### config.mk
export PLATFORM = ihp-sg13g2
export DESIGN_NAME = voice_mixer_pwm
export DESIGN_NICKNAME = d
export VERILOG_FILES = /design/src/rtl/voice_mixer_pwm.sv
export SDC_FILE = /design/constraint.sdc
export NUM_CORES = 1
export LEC_CHECK = 0
export ABC_AREA = 1
export BUFFER_PORTS_ARGS = -buffer_cell sg13g2_buf_2
export CORE_MARGIN = 20
export CORE_UTILIZATION = 37
export CTS_CLUSTER_SIZE = 5
export DETAILED_ROUTE_END_ITERATION = 10
export MAX_ROUTING_LAYER = Metal4
export PLACE_DENSITY = 0.51
export SYNTH_ARGS = -nofsm -noshare
export SYNTH_HDL_FRONTEND = slang
export SYNTH_SLANG_ARGS = --single-unit
export TNS_END_PERCENT = 10
### constraint.sdc
create_clock -name clk -period 3.2 [get_ports clk]
set_clock_uncertainty 0.1 [all_clocks]
set_input_delay 0.32 -clock clk [delete_from_list [all_inputs] [get_ports clk]]
set_output_delay 0.32 -clock clk [all_outputs]
set_load 0.02 [all_outputs]
### src/rtl/voice_mixer_pwm.sv
// Eight-voice mixer with per-voice linear attack/release envelopes feeding
// a single first-order PWM DAC on the speaker pin.
module voice_mixer_pwm #(
   parameter int unsigned NUM_VOICES      = 8,
   parameter int unsigned ENV_BITS        = 4,
   parameter int unsigned ENV_STEP_CYCLES = 25000,
   parameter int unsigned PWM_BITS        = 8
) (
   input  logic                                     clk,
   input  logic                                     rst,
   input  logic [NUM_VOICES-1:0]                    voice_en,
   input  logic [NUM_VOICES-1:0]                    voice_sq,
   input  logic                                     master_mute,
   output logic                                     pwm_out,
   output logic [ENV_BITS+$clog2(NUM_VOICES)-1:0]   level,
   output logic                                     sample_strobe,
   output logic [$clog2(NUM_VOICES):0]              active_count
);

   localparam int unsigned CNT_BITS = $clog2(NUM_VOICES);
   localparam int unsigned LVL_BITS = ENV_BITS + CNT_BITS;
   localparam int unsigned ACT_BITS = CNT_BITS + 1;
   localparam int unsigned PRE_BITS = (ENV_STEP_CYCLES > 1) ? $clog2(ENV_STEP_CYCLES) : 1;

   logic [PRE_BITS-1:0] prescaler;
   logic                env_tick;
   logic [ENV_BITS-1:0] env [NUM_VOICES];
   logic [PWM_BITS-1:0] pwm_cnt;
   logic                period_end;
   logic [LVL_BITS-1:0] mix_sum;
   logic [ACT_BITS-1:0] nz_count;

   assign env_tick   = (prescaler == PRE_BITS'(ENV_STEP_CYCLES - 1));
   assign period_end = (pwm_cnt == '1);

   always_ff @(posedge clk) begin
      if (rst) begin
         prescaler <= '0;
      end else if (env_tick) begin
         prescaler <= '0;
      end else begin
         prescaler <= prescaler + PRE_BITS'(1);
      end
   end

   // Envelopes move one step per tick toward max (key held) or zero (released).
   always_ff @(posedge clk) begin
      for (int unsigned i = 0; i < NUM_VOICES; i++) begin
         if (rst) begin
            env[i] <= '0;
         end else if (env_tick) begin
            if (voice_en[i] && (env[i] != '1)) begin
               env[i] <= env[i] + ENV_BITS'(1);
            end else if (!voice_en[i] && (env[i] != '0)) begin
               env[i] <= env[i] - ENV_BITS'(1);
            end
         end
      end
   end

   always_comb begin
      mix_sum  = '0;
      nz_count = '0;
      for (int unsigned i = 0; i < NUM_VOICES; i++) begin
         if (voice_sq[i]) begin
            mix_sum = mix_sum + LVL_BITS'(env[i]);
         end
         if (env[i] != '0) begin
            nz_count = nz_count + ACT_BITS'(1);
         end
      end
   end

   always_ff @(posedge clk) begin
      if (rst) begin
         active_count <= '0;
      end else begin
         active_count <= nz_count;
      end
   end

   always_ff @(posedge clk) begin
      if (rst) begin
         pwm_cnt <= '0;
      end else begin
         pwm_cnt <= pwm_cnt + PWM_BITS'(1);
      end
   end

   // Level is captured on the last count of a period so a whole period uses one duty.
   always_ff @(posedge clk) begin
      if (rst) begin
         level         <= '0;
         sample_strobe <= 1'b0;
      end else begin
         sample_strobe <= period_end;
         if (period_end) begin
            level <= mix_sum;
         end
      end
   end

   always_ff @(posedge clk) begin
      if (rst) begin
         pwm_out <= 1'b0;
      end else begin
         pwm_out <= (pwm_cnt < PWM_BITS'(level)) && !master_mute;
      end
   end

endmodule
# Yosys cells after proc, flatten, opt, wreduce, memory -nomap -nowiden
# Memories as Yosys holds them, arrays and structs flattened.
# Index checks and enable logic that the tools add are counted.
# W data, S select, Z words.
# op_classes
add_sub_neg,32
n_lt_le_gt_ge,1
eq_ne,10
n_mux,106
n_bitwise,16
reduce_logical,35
# op_table
operator,n
$mux W4,24
$mux W1,75
$add A4 B1 Y4 const B,15
$add A7 B4 Y7,7
$mux W7,7
$ne A4 B4 Y1 const B,8
$reduce_bool A4 Y1,8
$sub A4 B1 Y4 const B,8
$logic_and A1 B1 Y1,17
$or A1 B1 Y1,16
$add A15 B1 Y15 const B,1
$eq A15 B15 Y1 const B,1
$logic_not A1 Y1,9
$add A8 B1 Y8 const B,1
$eq A8 B8 Y1 const B,1
$lt A8 B7 Y1,1
$reduce_or A2 Y1,1
# totals
reg_bits,36
mem_bits_rw,32
in_bits,19
out_inout_bits,13
word_cells,207
memories,1
# mem_list
name,depth,word_bits,read_ports,rd_ports_with_merged_regs,wr,line,source
env,8,4,8,0,8,27,logic [ENV_BITS-1:0] env [NUM_VOICES];

# Logic depth before layout (Yosys ltp)
# Gate-level depths: netlist of run 1.
# An unclocked memory read counts as a cell.
# logic_depth
depth_word,17
mapped_depth,46
depth_no_buf,45

# Least setup slack after synthesis of run 1
# Ideal clock, no wire load.
# synth_path
kind,input to register
from,in voice_sq[0]
to,reg level[5]
setup_ns,0.117
arrival_ns,2.771
path_slack_ns,0.212
path_stages,34
path_cell_list,buf_16 nand3_1 nand2_1 nand2_2 nand3_1 nand3_1 a21oi_2 inv_2 nand2_2 nand3_1 nand3_1 nand2_1 nand2_2 nand3_1 nand3_1 nand2_2 nand2_2 nand2_1 nand2_2 nand3_1 nand3_1 nand2_1 nand2_2 nand3_1 nand3_1 nor2b_2 nor3_2 o21ai_1 a21oi_2 nor2b_2 nand2_2 a21oi_1 nand2_2 nand2_2
# synth_between
elab_chain_len,15
# synth_lines
item,line,source
start: declaration,12,"input logic [NUM_VOICES-1:0] voice_sq,"
$mux W4 *,65,if (voice_sq[i]) begin
$add A7 B4 Y7,66,mix_sum = mix_sum + LVL_BITS'(env[i]);
$mux W7 *,65,
$add A7 B4 Y7,66,
$mux W7 *,65,
$add A7 B4 Y7,66,
$mux W7 *,65,
$add A7 B4 Y7,66,
$mux W7 *,65,
$add A7 B4 Y7,66,
$mux W7 *,65,
$add A7 B4 Y7,66,
$mux W7 *,65,
$add A7 B4 Y7,66,
$mux W7 *,65,
end signal: assignment,98,level <= mix_sum;
end: declaration,15,"output logic [ENV_BITS+$clog2(NUM_VOICES)-1:0] level,"
# Every way passes the cells marked *; elsewhere a longest branch is shown, timed or not.
# A chain may end at the register's enable or synchronous reset.

==> summary.md, run 1 <==
| Metric | Value |
|---|---|
| Top cells by count, synth | `150 x nand2_1, 106 x inv_1, 104 x nand3_1` |
| Switching power | `0.000938 W` |
| Leakage | `roughly 900 nW` |
| Vias per Instance | `5.39` |
| Sw frac | `0.281` |
| WHS Path Cells | `4` |
| Failing checks | `max-fanout violations, negative setup slack` |
| Largest net degree at the start of global routing | `17` |
| Crit path launch | `env[0][1]$_DFFE_PP_` |
| Critical Path Source Type | `register` |
| Final worst path period share | `1.04` |
| Setup crit end kind | `register` |
| Worst R2R Start | `env[0][1]$_DFFE_PP_` |
| Final Hold Fails | `0` |
| Worst slew margin | `0.829` |
| Internal | `around 0.0024 W` |
| Pwr/cell area | `around 270 nW/µm²` |
| Cell count after synthesis | `~850` |
| Count leader, synth | `nand2_1` |
| Crit Path Max Fanout | `4` |
| PortBufs | `31` |
| Reg clk slew, reported paths | `about 30 ps` |
| Type of the worst setup path | `register to register` |
| Tap Count | `0` |
| Slew @ Worst Pin | `between 400 and 500 ps` |
| DRT antenna net count | `0` |
| Clk root buf | `buf_8` |
| Slew Viols, Final | `0` |
| Minimum clock period | `between 3000 and 4000 ps` |
| Die Wd | `~200 µm` |
| Yosys top cell area share | `0.331` |
| Initial antenna violation count | `0` |
| # placed instances | `approximately 1k` |
| DRC viols | `0` |
| DR WL/cell | `about 19 µm` |
| Gr usage total | `0.0904` |
| Detailed Route WL | `20,000 µm` |
| Core area | `26,100 µm²` |
| Post-synth top area cell | `dfrbpq_1` |
| Combinational share of power | `0.291` |
| Sequential fraction of design power | `0.383` |
| Vias in the first global route | `5,640` |
| Crit path top cell by count | `nand2_2` |
| Power Total | `0.00334 W` |
| Initial Utilization | `0.385` |
| H-tree depth | `4` |
| Detail Placement HPWL | `16,000 µm` |
| Core Util, Final | `0.471` |
| Seq cells post-synth | `slightly below 70` |
| Initial DRC Count | `~180` |
| RSZ-0062 raised after global routing | `true` |
| Run status | `finished with violations` |
| Worst EP required | `about 3300 ps` |
| Share of layout cells above drive strength 1 | `0.126` |
| Clock power share | `0.325` |
| Max-capacitance violation count | `0` |
| CTS sink cnt | `between 60 and 70` |
| Max-fanout violation count | `1` |
| CTS tree | `built` |
| Clk Latency, worst-skew pair | `300 ps` |
| DR pass1 iterations | `4` |
| GRT overflow | `0` |
| Setup violators final | `4` |
| Worst IR Drop VDD | `between 6 and 7 mV` |
| Final worst setup slack | `-132 ps` |
| Pre-CTS setup slack | `-231 ps` |
| I/O Pins | `32` |
| Total Nets Final | `about 1.1k` |
| Avg Synthesized Cell Area | `about 12 µm²` |
| Library cells used by synthesis | `33` |
| Critical path's slowest cell | `dfrbpq_2` |
| Area contributors post-synth | `dfrbpq_1 33%, nand2_1 11%, nand3_1 9.4%, nor2_1 7.0%, o21ai_1 6.3%` |
| Routability Congestion | `about 0.60` |
| Worst min path class | `primary input to register` |
| CP arrival | `roughly 3400 ps` |
| Die H | `just over 200 µm` |
| Crit-path max cell delay | `roughly 220 ps` |
| Sequential area share after synthesis | `0.331` |
| Area grow syn2layout | `22.1%` |
| Num rows | `42` |
| Synthesized cell area | `between 10,000 and 15,000 µm²` |
| First-pass GRT wire length | `around 33,000 µm` |
| Synth warn | `1` |
| # fillers | `~1.7k` |
| Hold_sp | `master_mute` |
| CTS Buffer Depth | `2` |
| Final hold slack | `~110 ps` |
| Fmax | `300 MHz` |
| # hold bufs at CTS | `0` |
| CTS Buf Count | `17` |
| Reg2Reg Setup Slack | `-130 ps` |
| Worst R2R Path Depth | `40` |
| Layout Cells excl Fill | `between 1k and 1.5k` |
| Via count | `5,745` |
| Ant. Diodes | `0` |
| Synth Flop Type | `dfrbpq_1` |
| Die area | `roughly 42,000 µm²` |
==> worst max-delay path, delay by kind of cell (launching register included) <==
kind            cells  cell delay, ps
compound gates      2              90
xor+xnor            1             130
flops               1             220
simple gates       34            2450
buf+inv             3             210
==> cell type report <==
| class | instances | area, µm² | share of cell area |
|---|---|---|---|
| multi-input cells | 650 | 5940 | 0.483 |
| flip-flops and latches | 68 | 3340 | 0.271 |
| repair buffers | 142 | 1110 | 0.0903 |
| clock buffers | 17 | 749 | 0.0609 |
| inverters | 109 | 602 | 0.0490 |
| tie cells | 68 | 494 | 0.0401 |
| clock inverters | 12 | 65.3 | 0.00531 |
==> timing repair <==
action | CTS | global route
gates cloned | 0 | 0
setup buffers | 6 | 10
endpoints found under the setup margin | 4 | 6
resized for setup | 8 | 11
pin swaps | 9 | 19
==> metal layers <==
layer	GRT usage	wire length [µm]	part of all wire	vias to the layer above
Metal5	-	0	0	-
Metal4	0	371	0.019	0
Metal3	0.110	9240	0.46	88
Metal2	0.156	10400	0.52	2497
Metal1	-	-	-	3160
==> flip-flops by register name, indices dropped and copies added, names as in the netlist <==
signal         flops
prescaler         15
sample_strobe      1
env               32
level              7
active_count       4
pwm_out            1
pwm_cnt            8
==> final timing paths <==
kind	to
max reg2reg	level[5]$_SDFFE_PP0P_
max	level[5]$_SDFFE_PP0P_
min reg2reg	prescaler[0]$_SDFF_PP0_
min	pwm_out$_SDFF_PP0_
==> power groups by stage <==
stage	sequential, W	combinational (W)	clock, W
3_5_place_dp	0.00129	0.000930	0
4_1_cts	0.00128	0.000949	0.00112
5_1_grt	0.00129	0.00110	0.00116
3_3_place_gp	0.00129	0.000912	0
2_1_floorplan	0.00128	0.000709	0
6_report	0.00128	0.000972	0.00109
==> logic make-up after synthesis <==
| group | after synthesis | synth area share |
|---|---|---|
| compound gates | 129 | 0.123 |
| xor+xnor | 41 | 0.0591 |
| buf+inv | 130 | 0.0834 |
| flops | 68 | 0.331 |
| other cells | 1 | 0.000721 |
| simple gates | 480 | 0.403 |
==> metrics by stage <==
stage | instance area (µm²) | setup TNS [ps]
global placement | 11300 | -238
finish | 12300 | -393
global route | 12300 | -2100
detailed placement | 11300 | -900
floorplan | 10600 | 0
CTS | 12200 | 0
==> layout by cell type, fill, tap and decap left out, types with 29 or more instances in the layout <==
| cell | instances |
|---|---|
| buf_1 | 109 |
| o21ai_1 | 70 |
| buf_2 | 31 |
| nand3_1 | 104 |
| tiehi | 68 |
| nor2_1 | 97 |
| xnor2_1 | 34 |
| nand2_2 | 56 |
| a21oi_1 | 36 |
| dfrbpq_1 | 64 |
| nor3_1 | 29 |
| inv_1 | 116 |
| nand2_1 | 144 |
Power figures use the tool's default switching activity.
==> inputs of run 2 (changes only) <==
--- a/config.mk
+++ b/config.mk
@@ -12,7 +12,7 @@
 export CTS_CLUSTER_SIZE = 5
 export DETAILED_ROUTE_END_ITERATION = 10
 export MAX_ROUTING_LAYER = Metal4
-export PLACE_DENSITY = 0.51
+export PLACE_DENSITY = 0.49
 export SYNTH_ARGS = -nofsm -noshare
 export SYNTH_HDL_FRONTEND = slang
 export SYNTH_SLANG_ARGS = --single-unit
==> constraint.sdc (replaced) <==
create_clock -name clk -period 3.27 [get_ports clk]
set_clock_uncertainty 0.1 [all_clocks]
set_input_delay 0.327 -clock clk [delete_from_list [all_inputs] [get_ports clk]]
set_output_delay 0.327 -clock clk [all_outputs]
set_load 0.02 [all_outputs]
==> run 2 against run 1 <==
Net effect:
- the flow finishes with violations (max-fanout violations)
- power is 2.3% lower
- register-to-register slack better by 180 ps
- critical path depth is 1 lower
- worst setup slack improved by 180 ps
- global-route usage is essentially flat
- combinational power is 2.5% lower
- sequential share of layout area grew 0.29 points
- core utilization down 0.47 points
- critical path type unchanged
- largest cell class unchanged
==> summary.md, run 2 (same netlist as run 1, synthesis figures left out) <==
| Metric | Value |
|---|---|
| # fillers | `approximately 1.7k` |
| Reg clk slew, reported paths | `about 30 ps` |
| GRT overflow | `0` |
| Gr usage total | `0.0908` |
| Clk root buf | `buf_8` |
| Largest net degree at the start of global routing | `17` |
| DRT antenna net count | `0` |
| Vias per Instance | `between 5 and 6` |
| Worst R2R Start | `env[0][1]$_DFFE_PP_` |
| Commonest non-fill, non-tap cell in the layout | `nand2_1` |
| Setup violators final | `0` |
| Number of buffers and inverters on the critical path | `2` |
| Vias in the first global route | `~5.7k` |
| I/O Pins | `32` |
| Detailed Route WL | `about 20,000 µm` |
| H-tree depth | `4` |
| CTS Buffer Depth | `2` |
| Ant. Diodes | `0` |
| First-pass GRT wire length | `roughly 33,000 µm` |
| Pwr/cell area | `approximately 270 nW/µm²` |
| CP Capture Point | `level[5]$_SDFFE_PP0P_` |
| RSZ-0062 raised after global routing | `true` |
| Detail Placement HPWL | `16,000 µm` |
| CTS tree | `built` |
| Die Wd | `a little over 200 µm` |
| Core area | `around 26,000 µm²` |
| Final worst path period share | `0.985` |
| DR pass1 iterations | `4` |
| Final Hold Fails | `0` |
| Crit Path Max Fanout | `4` |
| Run status | `finished with violations` |
| CTS sink cnt | `between 60 and 70` |
| Initial DRC Count | `~180` |
| Most frequent cells in the layout | `143 x nand2_1, 116 x inv_1, 104 x nand3_1, 96 x nor2_1, 90 x buf_1` |
| Setup crit end kind | `register` |
| Max-fanout violation count | `1` |
| Leakage | `between 900 and 1000 nW` |
| Slew @ Worst Pin | `roughly 440 ps` |
| Num rows | `between 40 and 50` |
| Crit path launch | `env[0][1]$_DFFE_PP_` |
| Largest register by flop count | `env` |
| Biggest regs | `env x32, prescaler x15, pwm_cnt x8` |
| Via count | `between 5k and 6k` |
| FF-to-FF End | `level[5]$_SDFFE_PP0P_` |
| Die H | `just over 200 µm` |
| PortBufs | `31` |
| Clk Latency, worst-skew pair | `300 ps` |
| Tap Count | `0` |
| Failing checks | `max-fanout violations` |
| Crit-path max cell delay | `approximately 210 ps` |
| Worst IR Drop VDD | `8.77 mV` |
| Final hold slack | `107 ps` |
| Slew Viols, Final | `0` |
| CP arrival | `3300 ps` |
| DRC viols | `0` |
| Largest delay share family, worst path | `simple AND/OR/NAND/NOR gates` |
| Worst path depth | `39` |
| Fmax | `311 MHz` |
| Share of layout cells above drive strength 1 | `0.133` |
| Initial Utilization | `0.385` |
| Worst EP required | `about 3400 ps` |
| Critical path's slowest cell | `dfrbpq_2` |
| Total Nets Final | `1,057` |
| Worst R2R Path Depth | `39` |
| Die area | `42,000 µm²` |
| DR WL/cell | `19.0 µm` |
| Routability Congestion | `0.591` |
| # placed instances | `roughly 1,000` |
| Layout Cells excl Fill | `roughly 1.0k` |
| Crit path top cell by count | `nand2_2` |
| Max-capacitance violation count | `0` |
| Initial antenna violation count | `0` |
| Max FFs per register | `32` |
| Power Total | `about 0.0033 W` |
| Area grow syn2layout | `20.9%` |
| Reg2Reg Setup Slack | `50 ps` |
| Worst slew margin | `0.824` |
| CTS Buf Count | `17` |
| Type of the worst setup path | `register to register` |
| Minimum clock period | `3220 ps` |
| # hold bufs at CTS | `0` |
| Critical Path Source Type | `register` |
| Worst min path class | `primary input to register` |
[run 2: changes by cell type in the layout (fill, tap and decap cells not counted), sizes merged]
cell  change
buf      -18
[run 2: layout make-up]
class / instances / area, µm² / area share
Clock inverter: 12 / 65.3 / 0.00536
Multi-Input combinational cell: 650 / 5950 / 0.489
Tie cell: 68 / 494 / 0.0405
Timing Repair Buffer: 124 / 973 / 0.0799
Sequential cell: 68 / 3340 / 0.274
Inverter: 109 / 602 / 0.0495
Clock buffer: 17 / 749 / 0.0615
[run 2: timing repair]
action | CTS | global route
pin swaps | 2 | 20
setup buffers | 3 | 17
gates resized for setup | 1 | 21
endpoints found under the setup margin | 1 | 6
[run 2: worst min-delay path by stage]
stage	start	endpoint	slack [ps]	cells after the start
2_1_floorplan	prescaler[0]$_SDFF_PP0_	prescaler[0]$_SDFF_PP0_	150	1
3_3_place_gp	prescaler[0]$_SDFF_PP0_	prescaler[0]$_SDFF_PP0_	160	1
3_5_place_dp	prescaler[0]$_SDFF_PP0_	prescaler[0]$_SDFF_PP0_	170	1
4_1_cts	master_mute	pwm_out$_SDFF_PP0_	100	4
5_1_grt	master_mute	pwm_out$_SDFF_PP0_	70	4
6_report	master_mute	pwm_out$_SDFF_PP0_	110	4
[run 2: power by group]
group / internal, W / switching [W] / total, W
registers: 0.00122 / 0.0000324 / 0.00125
clock network: 0.000742 / 0.000321 / 0.00106
logic: 0.000378 / 0.000570 / 0.000948
[run 2: worst register-to-register path, delay by kind of cell, from the launching register on]
kind,cells,stage delay (ps)
buffers and inverters,2,140
DFF,1,210
AOI/OAI and AO/OA,2,90
xor gates and xnor gates,1,130
and+or+nand+nor,34,2440
[run 2: metrics by stage]
stage          area [µm²]  TNS, ps  setup slack (ps)   util
3_3_place_gp        11100    -46.5             -34.8  0.426
4_1_cts             12000        0              6.49  0.458
6_report            12200        0              50.2  0.466
2_1_floorplan       10600        0               275      -
5_1_grt             12200    -1480              -345  0.466
3_5_place_dp        11100     -582              -175  0.426
[run 2: routing by layer]
metal	vias up	global-route usage	routed length [µm]
Metal1	3128	-	-
Metal2	2443	0.153	10300
Metal3	57	0.113	9300
Metal4	0	0	315
Metal5	-	-	0
==> inputs of run 3 (changes only) <==
--- a/config.mk
+++ b/config.mk
@@ -5,14 +5,14 @@
 export SDC_FILE = /design/constraint.sdc
 export NUM_CORES = 1
 export LEC_CHECK = 0
-export ABC_AREA = 1
+export ABC_AREA = 0
 export BUFFER_PORTS_ARGS = -buffer_cell sg13g2_buf_2
 export CORE_MARGIN = 20
 export CORE_UTILIZATION = 37
 export CTS_CLUSTER_SIZE = 5
 export DETAILED_ROUTE_END_ITERATION = 10
 export MAX_ROUTING_LAYER = Metal4
-export PLACE_DENSITY = 0.49
+export PLACE_DENSITY = 0.48
 export SYNTH_ARGS = -nofsm -noshare
 export SYNTH_HDL_FRONTEND = slang
 export SYNTH_SLANG_ARGS = --single-unit
==> constraint.sdc (replaced) <==
create_clock -name clk -period 4.1 [get_ports clk]
set_clock_uncertainty 0.1 [all_clocks]
set_input_delay 0.41 -clock clk [delete_from_list [all_inputs] [get_ports clk]]
set_output_delay 0.41 -clock clk [all_outputs]
set_load 0.02 [all_outputs]
==> run 3 against run 2 <==
Net effect:
- count of clock-buffer cells in the layout is the same
- synthesized cell count increased by 15%
- design area rose by 12%
- first-iteration DRC count increased by 23%
- flip-flop and latch count is the same
- routed wire length grew 22%
- combinational power down 94%
- hold slack better by 31 ps
- global-route usage up 0.24 points
- sequential power shrank 27%
- the run still ends with max-fanout violations unresolved
- sequential share of layout area fell by 2.9 points
- die area increased by 18%
==> summary.md, run 3 <==
| Metric | Value |
|---|---|
| Run status | `finished with violations` |
| Failing checks | `max-fanout violations` |
| Reg clk slew, reported paths | `30 ps` |
| CTS Buffer Depth | `2` |
| Setup violators final | `0` |
| Clk Latency, worst-skew pair | `300 ps` |
| Top cells by count, synth | `108 x nor2_1, 76 x nand2_1, 73 x buf_1` |
| I/O Pins | `32` |
| Cells along the critical path | `buf_1 > a22oi_1 > and3_1 > mux2_1 > or4_1 > mux2_1 > and4_1 > nor4_2 > buf_1 > nor3_1 > nor4_1 > nand4_1 > and4_1 > a221oi_1 > buf_2 > a221oi_1 > nor4_2 > and4_1 > or3_1` |
| Detail Placement HPWL | `between 15,000 and 20,000 µm` |
| Clk root buf | `buf_8` |
| Ant. Diodes | `0` |
| Sw frac | `0.166` |
| Crit-path max cell delay | `between 300 and 400 ps` |
| Layout Cells excl Fill | `about 1.1k` |
| Post-synth top area cell | `dfrbpq_1` |
| Clock power share | `0.471` |
| Hold_sp | `master_mute` |
| Via count | `6,706` |
| RSZ-0062 raised after global routing | `false` |
| Setup crit end kind | `register` |
| CTS resizes | `0` |
| First-pass GRT wire length | `roughly 39,000 µm` |
| Area contributors post-synth | `dfrbpq_1 27%, nor2_1 6.4%, xnor2_1 5.7%, a21oi_1 5.2%, o21ai_1 4.9%` |
| Worst R2R Start | `env[0][8]$_DFFE_PP_` |
| Setup TNS | `0 ps` |
| Switching power | `0.000300 W` |
| Die H | `around 220 µm` |
| PortBufs | `31` |
| Seq cells post-synth | `68` |
| WHS Path Cells | `2` |
| Hold path endpoint | `pwm_out$_SDFF_PP0_` |
| Area occupied by multi-input gates | `a little under 8000 µm²` |
| Max-fanout violation count | `1` |
| Worst min path class | `primary input to register` |
| Metal4 wire length | `708 µm` |
| Die Wd | `~220 µm` |
| # hold bufs at CTS | `0` |
| Synth warn | `1` |
| Pwr/cell area | `133 nW/µm²` |
| Slew Viols, Final | `0` |
| Commonest non-fill, non-tap cell in the layout | `nor2_1` |
| DR WL/cell | `22.3 µm` |
| Sequential area share after synthesis | `0.270` |
| Final worst path period share | `0.884` |
| Type of the worst setup path | `register to register` |
| Library cells used by synthesis | `37` |
| Worst R2R Path Depth | `19` |
| Detailed Route WL | `24,200 µm` |
| Worst slew margin | `0.690` |
| Cell count after synthesis | `a little under 1k` |
| Synth Flop Type | `dfrbpq_1` |
| Avg Synthesized Cell Area | `roughly 13 µm²` |
| Worst IR Drop VDD | `7.11 mV` |
| Initial antenna violation count | `0` |
| CP arrival | `roughly 3700 ps` |
| Crit Path Max Fanout | `8` |
| Area grow syn2layout | `10.4%` |
| Die area | `roughly 50,000 µm²` |
| Fmax | `around 280 MHz` |
| Gr usage total | `0.0932` |
| CTS tree | `built` |
| Internal | `roughly 0.0015 W` |
| CTS Buf Count | `17` |
| Sequential fraction of design power | `0.500` |
| Largest net degree at the start of global routing | `17` |
| FF-to-FF End | `level[5]$_SDFFE_PP0P_` |
| Minimum clock period | `between 3000 and 4000 ps` |
| DRC viols | `0` |
| Share of layout cells above drive strength 1 | `0.0618` |
| DR pass1 iterations | `4` |
| Max FFs per register | `32` |
| Synthesized cell area | `between 10,000 and 15,000 µm²` |
| Most frequent cells in the layout | `108 x nor2_1, 76 x nand2_1, 76 x buf_1, 70 x a21oi_1` |
| Num rows | `47` |
| Leakage | `1210 nW` |
| Slew @ Worst Pin | `about 780 ps` |
| Largest register by flop count | `env` |
| DRT antenna net count | `0` |
| Core area | `32,300 µm²` |
| Routability Congestion | `0.589` |
| Worst EP required | `between 4000 and 5000 ps` |
| Area occupied by registers | `between 3000 and 4000 µm²` |
| Critical path's slowest cell | `nor4_1` |
| Vias per Instance | `roughly 6` |
| # fillers | `slightly above 2k` |
| Max-capacitance violation count | `0` |
| Pre-CTS setup slack | `about 67 ps` |
| Tap Count | `0` |
| # placed instances | `about 1.0k` |
| Combinational share of power | `0.029` |
| Crit path top cell by count | `and4_1` |
| Biggest regs | `env x32, prescaler x15, pwm_cnt x8` |
| Count leader, synth | `nor2_1` |
| Final worst setup slack | `roughly 480 ps` |
| Initial Utilization | `0.381` |
| Metal3 WL post-DR | `~11,000 µm` |
| Final Hold Fails | `0` |
| CTS sink cnt | `about 70` |
| Vias in the first global route | `6,510` |
| Total Nets Final | `around 1.1k` |
| Reg2Reg Setup Slack | `~480 ps` |
| Routed length on Metal2 | `about 12,000 µm` |
| GRT overflow | `0` |
| Initial DRC Count | `~230` |
| Yosys top cell area share | `0.270` |
| H-tree depth | `4` |
| Critical Path Source Type | `register` |
## run 3: final cells by class
class,instances,area share
clock buffer,17,0.0551
clock inverter,12,0.00480
inverter,41,0.0164
multi-input combinational,767,0.578
sequential,68,0.245
tie,68,0.0363
timing repair buffer,112,0.0646
## run 3: through the flow
stage	area (µm²)	hold slack (ps)	utilization	total power, W
global placement	12700	190	0.393	0.000968
floorplan	12800	165	-	0.000953
global route	13600	102	0.421	0.00188
finish	13600	137	0.421	0.00181
CTS	13500	106	0.418	0.00184
detailed placement	12700	188	0.393	0.000967
## run 3: critical path, delay by kind of cell (launching register included)
family	cells	cell delay [ps]
flip-flops	1	270
multiplexers	2	290
AND/OR/NAND/NOR	11	1940
buffers and inverters	3	480
AO/OA/AOI/OAI	3	430
## run 3: cell families after synthesis
group,count (synthesis),synth area share
compound gates,200,0.167
xor+xnor,69,0.0813
buf+inv,137,0.0913
flops,68,0.270
mux,29,0.0432
other cells,1,0.000589
simple gates,469,0.346
## run 3: what timing repair did
action	CTS	global route
endpoints found under the hold margin	0	0
endpoints found under the setup margin	0	2
setup buffers	0	9
## run 3: power groups by stage
stage	logic (W)	clock network, W	registers (W)
after floorplan	0.0000388	0	0.000914
after detailed placement	0.0000521	0	0.000915
after CTS	0.0000523	0.000881	0.000906
after global placement	0.0000529	0	0.000915
after global routing	0.0000606	0.000916	0.000906
final	0.0000525	0.000855	0.000907
## run 3: routing by layer
metal   vias up  global-route usage  part of all wire
Metal2     2983               0.158              0.50
Metal1     3598                   -                 -
Metal3      125               0.114              0.47
Metal4        0             0.00143             0.029
Metal5        -                   -                 0
## run 3: how the worst max path moves through the flow
stage	from	cells past startpoint	slack [ps]	endpoint
after global routing	env[0][4]$_DFFE_PP_	21	110	level[5]$_SDFFE_PP0P_
after global placement	voice_sq[1]	19	130	level[5]$_SDFFE_PP0P_
after CTS	env[0][5]$_DFFE_PP_	17	310	level[5]$_SDFFE_PP0P_
after detailed placement	voice_sq[1]	20	70	level[5]$_SDFFE_PP0P_
final	env[0][8]$_DFFE_PP_	19	480	level[5]$_SDFFE_PP0P_
after floorplan	voice_sq[1]	21	510	level[5]$_SDFFE_PP0P_
